File: config.mk
export PLATFORM = ihp-sg13g2
export DESIGN_NAME = volume_ctrl
export DESIGN_NICKNAME = d
export VERILOG_FILES = /design/src/rtl/volume_ctrl.sv
export SDC_FILE = /design/constraint.sdc
export NUM_CORES = 1
export LEC_CHECK = 0
export BUFFER_PORTS_ARGS = -buffer_cell sg13g2_buf_2
export CORE_MARGIN = 24
export CORE_UTILIZATION = 59
export DETAILED_ROUTE_END_ITERATION = 8
export PLACE_DENSITY = 0.85
export SYNTH_ARGS = -nofsm -noshare
export SYNTH_HDL_FRONTEND = slang
export SYNTH_SLANG_ARGS = --single-unit
File: constraint.sdc
create_clock -name clk_i -period 1.9 [get_ports clk_i]
set_clock_uncertainty 0.2 [all_clocks]
set_input_delay 0.19 -clock clk_i [delete_from_list [all_inputs] [get_ports clk_i]]
set_output_delay 0.19 -clock clk_i [all_outputs]
set_load 0.1 [all_outputs]
File: src/rtl/volume_ctrl.sv
// volume_ctrl: front-panel controller for the volume attenuator.
// Debounces up/down/mute buttons, issues one-cycle up/down step pulses,
// keeps a shadow copy of the attenuation shift, and ramps mute/unmute
// one step per RAMP_CYCLES.
// Optional feature macro: VOLUME_CTRL_AUTOREPEAT_EN (hold-to-repeat in IDLE).
module volume_ctrl #(
  parameter int DEBOUNCE_CYCLES = 16,
  parameter int RAMP_CYCLES     = 8,
  parameter int HOLD_CYCLES     = 64,
  parameter int REPEAT_CYCLES   = 32
) (
  input  logic       clk_i,
  input  logic       reset_i,
  input  logic       up_btn_i,
  input  logic       down_btn_i,
  input  logic       mute_btn_i,
  output logic       up_o,
  output logic       down_o,
  output logic [2:0] level_o,
  output logic       muted_o,
  output logic       busy_o
);

  localparam int DB_W = $clog2(DEBOUNCE_CYCLES);
  localparam logic [DB_W-1:0] DB_MAX = DB_W'(DEBOUNCE_CYCLES - 1);
  localparam int RT_W = (RAMP_CYCLES > 1) ? $clog2(RAMP_CYCLES) : 1;
  localparam logic [RT_W-1:0] RT_MAX = RT_W'(RAMP_CYCLES - 1);

  typedef enum logic [1:0] {IDLE, RAMP_MUTE, MUTED, RAMP_UNMUTE} state_t;

  // Button vectors are ordered {mute, down, up}.
  logic [2:0]      raw;
  logic [2:0]      sync1, sync2, deb, deb_q, press;
  logic [DB_W-1:0] db_cnt [3];

  state_t          state, state_n;
  logic [2:0]      saved_r, saved_n;
  logic [RT_W-1:0] tmr, tmr_n;
  logic            up_n, down_n;
  logic [2:0]      level_nx, unmute_tgt;
  logic            rpt_up, rpt_dn, req_up, req_dn;

  assign raw   = {mute_btn_i, down_btn_i, up_btn_i};
  assign press = deb & ~deb_q;

  // Two-flop synchronizers and per-button saturating debounce counters.
  always_ff @(posedge clk_i) begin
    if (reset_i) begin
      sync1 <= '0;
      sync2 <= '0;
      deb   <= '0;
      deb_q <= '0;
      for (int unsigned i = 0; i < 3; i++) db_cnt[i] <= '0;
    end else begin
      sync1 <= raw;
      sync2 <= sync1;
      deb_q <= deb;
      for (int unsigned i = 0; i < 3; i++) begin
        if (sync2[i] == deb[i]) begin
          db_cnt[i] <= '0;
        end else if (db_cnt[i] == DB_MAX) begin
          deb[i]    <= sync2[i];
          db_cnt[i] <= '0;
        end else begin
          db_cnt[i] <= db_cnt[i] + 1'b1;
        end
      end
    end
  end

`ifdef VOLUME_CTRL_AUTOREPEAT_EN
  localparam int RP_MAX = (HOLD_CYCLES > REPEAT_CYCLES) ? HOLD_CYCLES : REPEAT_CYCLES;
  localparam int RP_W   = $clog2(RP_MAX + 1);

  logic [RP_W-1:0] rp_cnt;
  logic            rp_act, rp_hold, rp_fire;

  assign rp_fire = rp_act && (rp_hold ? (rp_cnt == RP_W'(HOLD_CYCLES))
                                      : (rp_cnt == RP_W'(REPEAT_CYCLES)));
  assign rpt_up  = rp_fire && deb[0] && !deb[1];
  assign rpt_dn  = rp_fire && deb[1] && !deb[0];

  // Hold/repeat timer: restarts on each up/down press, cleared on release
  // or whenever the FSM is outside IDLE.
  always_ff @(posedge clk_i) begin
    if (reset_i) begin
      rp_act  <= 1'b0;
      rp_hold <= 1'b0;
      rp_cnt  <= '0;
    end else if (state != IDLE || !(deb[0] || deb[1])) begin
      rp_act  <= 1'b0;
      rp_hold <= 1'b0;
      rp_cnt  <= '0;
    end else if (press[0] || press[1]) begin
      rp_act  <= 1'b1;
      rp_hold <= 1'b1;
      rp_cnt  <= RP_W'(1);
    end else if (rp_fire) begin
      rp_hold <= 1'b0;
      rp_cnt  <= RP_W'(1);
    end else if (rp_act) begin
      rp_cnt  <= rp_cnt + 1'b1;
    end
  end
`else
  assign rpt_up = 1'b0;
  assign rpt_dn = 1'b0;
`endif

  assign req_up = press[0] || rpt_up;
  assign req_dn = press[1] || rpt_dn;

  // Decisions use the level including the pulse currently on the outputs,
  // since level_o only catches up one cycle after each pulse.
  assign level_nx   = level_o + {2'b00, up_o} - {2'b00, down_o};
  assign unmute_tgt = (saved_r == 3'd0) ? 3'd1 : saved_r;

  // Next-state and next-pulse logic.
  always_comb begin
    state_n = state;
    saved_n = saved_r;
    tmr_n   = tmr;
    up_n    = 1'b0;
    down_n  = 1'b0;
    case (state)
      IDLE: begin
        if (press[2]) begin
          saved_n = level_nx;
          if (level_nx == 3'd7) begin
            state_n = MUTED;
          end else begin
            state_n = RAMP_MUTE;
            up_n    = 1'b1;
            tmr_n   = RT_MAX;
          end
        end else if (req_up && !req_dn) begin
          up_n = (level_nx != 3'd7);
        end else if (req_dn && !req_up) begin
          down_n = (level_nx > 3'd1);
        end
      end
      RAMP_MUTE: begin
        if (level_nx == 3'd7) begin
          state_n = MUTED;
        end else if (tmr == '0) begin
          up_n  = 1'b1;
          tmr_n = RT_MAX;
        end else begin
          tmr_n = tmr - 1'b1;
        end
      end
      MUTED: begin
        if (press[2]) begin
          if (level_nx == saved_r) begin
            state_n = IDLE;
          end else begin
            state_n = RAMP_UNMUTE;
            down_n  = 1'b1;
            tmr_n   = RT_MAX;
          end
        end
      end
      RAMP_UNMUTE: begin
        if (level_nx == unmute_tgt) begin
          state_n = IDLE;
        end else if (tmr == '0) begin
          down_n = (level_nx > 3'd1);
          tmr_n  = RT_MAX;
        end else begin
          tmr_n = tmr - 1'b1;
        end
      end
      default: state_n = IDLE;
    endcase
  end

  // State, shadow level and registered outputs.
  always_ff @(posedge clk_i) begin
    if (reset_i) begin
      state   <= IDLE;
      saved_r <= '0;
      tmr     <= '0;
      up_o    <= 1'b0;
      down_o  <= 1'b0;
      level_o <= '0;
      muted_o <= 1'b0;
      busy_o  <= 1'b0;
    end else begin
      state   <= state_n;
      saved_r <= saved_n;
      tmr     <= tmr_n;
      up_o    <= up_n;
      down_o  <= down_n;
      level_o <= level_nx;
      muted_o <= (state_n == MUTED);
      busy_o  <= (state_n == RAMP_MUTE) || (state_n == RAMP_UNMUTE);
    end
  end

endmodule

==> reports/metrics.csv <==
metric,value,unit
status,completed,
final wirelength,4450,um
Crit Path Max Fanout,6,
GR Util All Layers,4.32,%
cells after synthesis,184,
die footprint,15200,um^2
Final setup violation count,0,
area delta synth->final,17.2,%
core area,5380,um^2
max-cap viol count,0,
"Remaining Overflow, GRT",0,
CTS H-tree depth,3,
Root Buffer,buf_4,
slew of the pin with the lowest slew margin,0.328,ns
PwrDens,372,nW/um^2
Hold WC Path Type,register to register,
final hold violations,0,
drt initial violations,51,
worst hold slack,0.0603,ns
Crit. End Element,register,
vias in the first global route,1320,
unrepaired setup endpoints after global routing,no,
Mean Syn Cell Area,18.2,um^2
worst slew margin relative to its limit,86.9,%
largest family of logic cells by synthesized area,simple AND/OR/NAND/NOR gates,
crit path time final,1.60,ns
period utilization,84.0,%
diode count,0,
Pwr Total,1460,uW
Layout Nets,253,
Synth area leaders,"dfrbpq_1 56%, nor2b_1 6.0%, nor2_1 5.2%",
CP max-delay cell,dfrbpq_1,
"setup slack, reg-to-reg",0.30,ns
wire per inst,18.0,um
Rows,19,
mapped cell area,3340,um^2
setup bufs post-CTS,0,
Clock Sinks,38,
Horiz. Die Dim,123,um
Worst VDD drop,3.04,mV
max frequency,0.626,GHz
cts bufs inserted,9,
Final Util,72.8,%
Metal3 wire length,1740,um
first-pass GRT wire length,7600,um
"area leader, netlist",dfrbpq_1,
Slowest Stage Delay on Critical Path,0.24,ns
simple-gate area share of the yosys netlist,24.7,%
First-pass DRT Iterations,4,
initial antenna violation count,0,
"Arr. time, crit path",1.48,ns
XOR/XNOR Fraction of Synth Area,9.12,%
IO Pins,12,
wire length on Metal4,71,um
post-route ant nets,0,
post-synthesis mux area share,2.17,%
design area,3920,um^2
Yosys warning total,1,
starting density of the core,62.1,%
most frequent cell after synthesis,dfrbpq_1,
CTS tree,built,
clock-pin slew on the worst setup and hold paths,0.04,ns
post-synth top area share,55.7,%
Tapcells,0,
dpl hpwl,3510,um
Setup TNS,0,ns
CP top delay family,simple AND/OR/NAND/NOR gates,
Post-DP Area,3710,um^2
max-fanout violation count,0,
PortBufs,11,
register area share after synthesis,55.7,%
most instantiated cells after synthesis,"38 x dfrbpq_1, 24 x nor2_1, 22 x nor2b_1",
"Req. time, crit path",1.78,ns
Max Root-Sink Buffers,2,
# resized after CTS,0,
Clock Latency Late Sink,0.22,ns
largest net degree at the start of global routing,9,
share of cells above drive strength 1,9.68,%
Final Slew Violations,0,
Die H,123,um
CP bufs+invs,0,
worst path cell trace,nor2b_2 -> a22oi_1 -> xor2_1 -> and3_1 -> o21ai_1 -> nor3_1 -> nor4_2,
P_leak,0.106,uW
"flops & latches, synth",38,
count of cell types in the netlist,26,
via count,1315,
GP Congestion,0.480,
vias per inst,5.30,
Metal2 wire length,2640,um
Residual DRC,0,
Compound-Gate Fraction of Synth Area,6.24,%
Worst Setup Start Kind,register,
"Primary FF master, synth",dfrbpq_1,
Crit Path Class,register to register,
## final cells by class
type | instances | area [um^2]
clock buffers | 9 | 131
clock inverters | 2 | 10.9
fillers | 266 | 1460
inverters | 6 | 32.7
multi-input cells | 136 | 1410
flip-flops and latches | 38 | 1860
tie cells | 38 | 276
repair buffers | 19 | 194
## per-layer routing
metal,up-vias,global-route usage [%],part of all wire [%]
Metal1,739,-,-
Metal2,551,11.7,59
Metal3,25,6.27,39
Metal4,0,0,1.6
Metal5,-,0,0
## logic make-up after synthesis
kind of cell / after synthesis
other cells: 1
compound gates: 20
flops: 38
xor+xnor: 21
simple gates: 91
mux: 4
buf+inv: 9
## power breakdown
group | switching [uW] | internal, uW | total (uW)
Combinational | 18.0 | 13.3 | 31.3
Clock | 159 | 176 | 336
Sequential | 2.86 | 1090 | 1090
## final timing paths
check	start	endpoint	cells past startpoint
worst min register to register	sync1[2]	sync2[2]	1
worst max-delay path	down_o	tmr[1]	7
worst min-delay path	sync1[2]	sync2[2]	1
worst max register to register	down_o	tmr[1]	7
## worst register-to-register path: stages (launching register included)
cell and delay [ns]:
dfrbpq_1 0.24, nor2b_2 0.19, a22oi_1 0.15, xor2_1 0.14, and3_1 0.11, o21ai_1 0.21, nor3_1 0.11, nor4_2 0.13
## state kept, by name, summed over array words and instances (netlist names)
name,flops
db_cnt,12
deb,3
deb_q,3
level_o,3
saved_r,3
sync1,3
sync2,3
tmr,3
state,2
down_o,1
muted_o,1
up_o,1
## cell usage in the layout, fill, tap and decap left out
| master | instances |
|---|---|
| a22oi_1 | 4 |
| nor3_1 | 7 |
| nand2b_1 | 7 |
| buf_4 | 9 |
| dfrbpq_1 | 38 |
| nor2b_2 | 2 |
| a21oi_1 | 8 |
| a221oi_1 | 3 |
| a21o_1 | 1 |
| dlygate4sd3_1 | 4 |
| or4_2 | 1 |
| nor2b_1 | 22 |
| mux2_1 | 4 |
| and2_1 | 6 |
| buf_2 | 11 |
| nor2_1 | 24 |
| tiehi | 38 |
| nor4_2 | 1 |
| nand3_1 | 3 |
| inv_1 | 8 |
| xor2_1 | 11 |
| buf_1 | 4 |
| and3_1 | 5 |
| nand2_1 | 7 |
| nand4_1 | 3 |
| xnor2_1 | 10 |
| o21ai_1 | 4 |
| nor4_1 | 3 |
## through the flow
step	cells	worst slack, ns
2_1_floorplan	221	0.103
3_3_place_gp	233	0.377
3_5_place_dp	233	0.321
4_1_cts	248	0.300
5_1_grt	248	0.167
6_report	248	0.303
## repair_timing
action                                  4_1_cts  5_1_grt
endpoints found under the hold margin         5        0
endpoints found under the setup margin        0        0
hold buffers                                  4        0
Note: power is estimated with default switching activity, not from simulation.
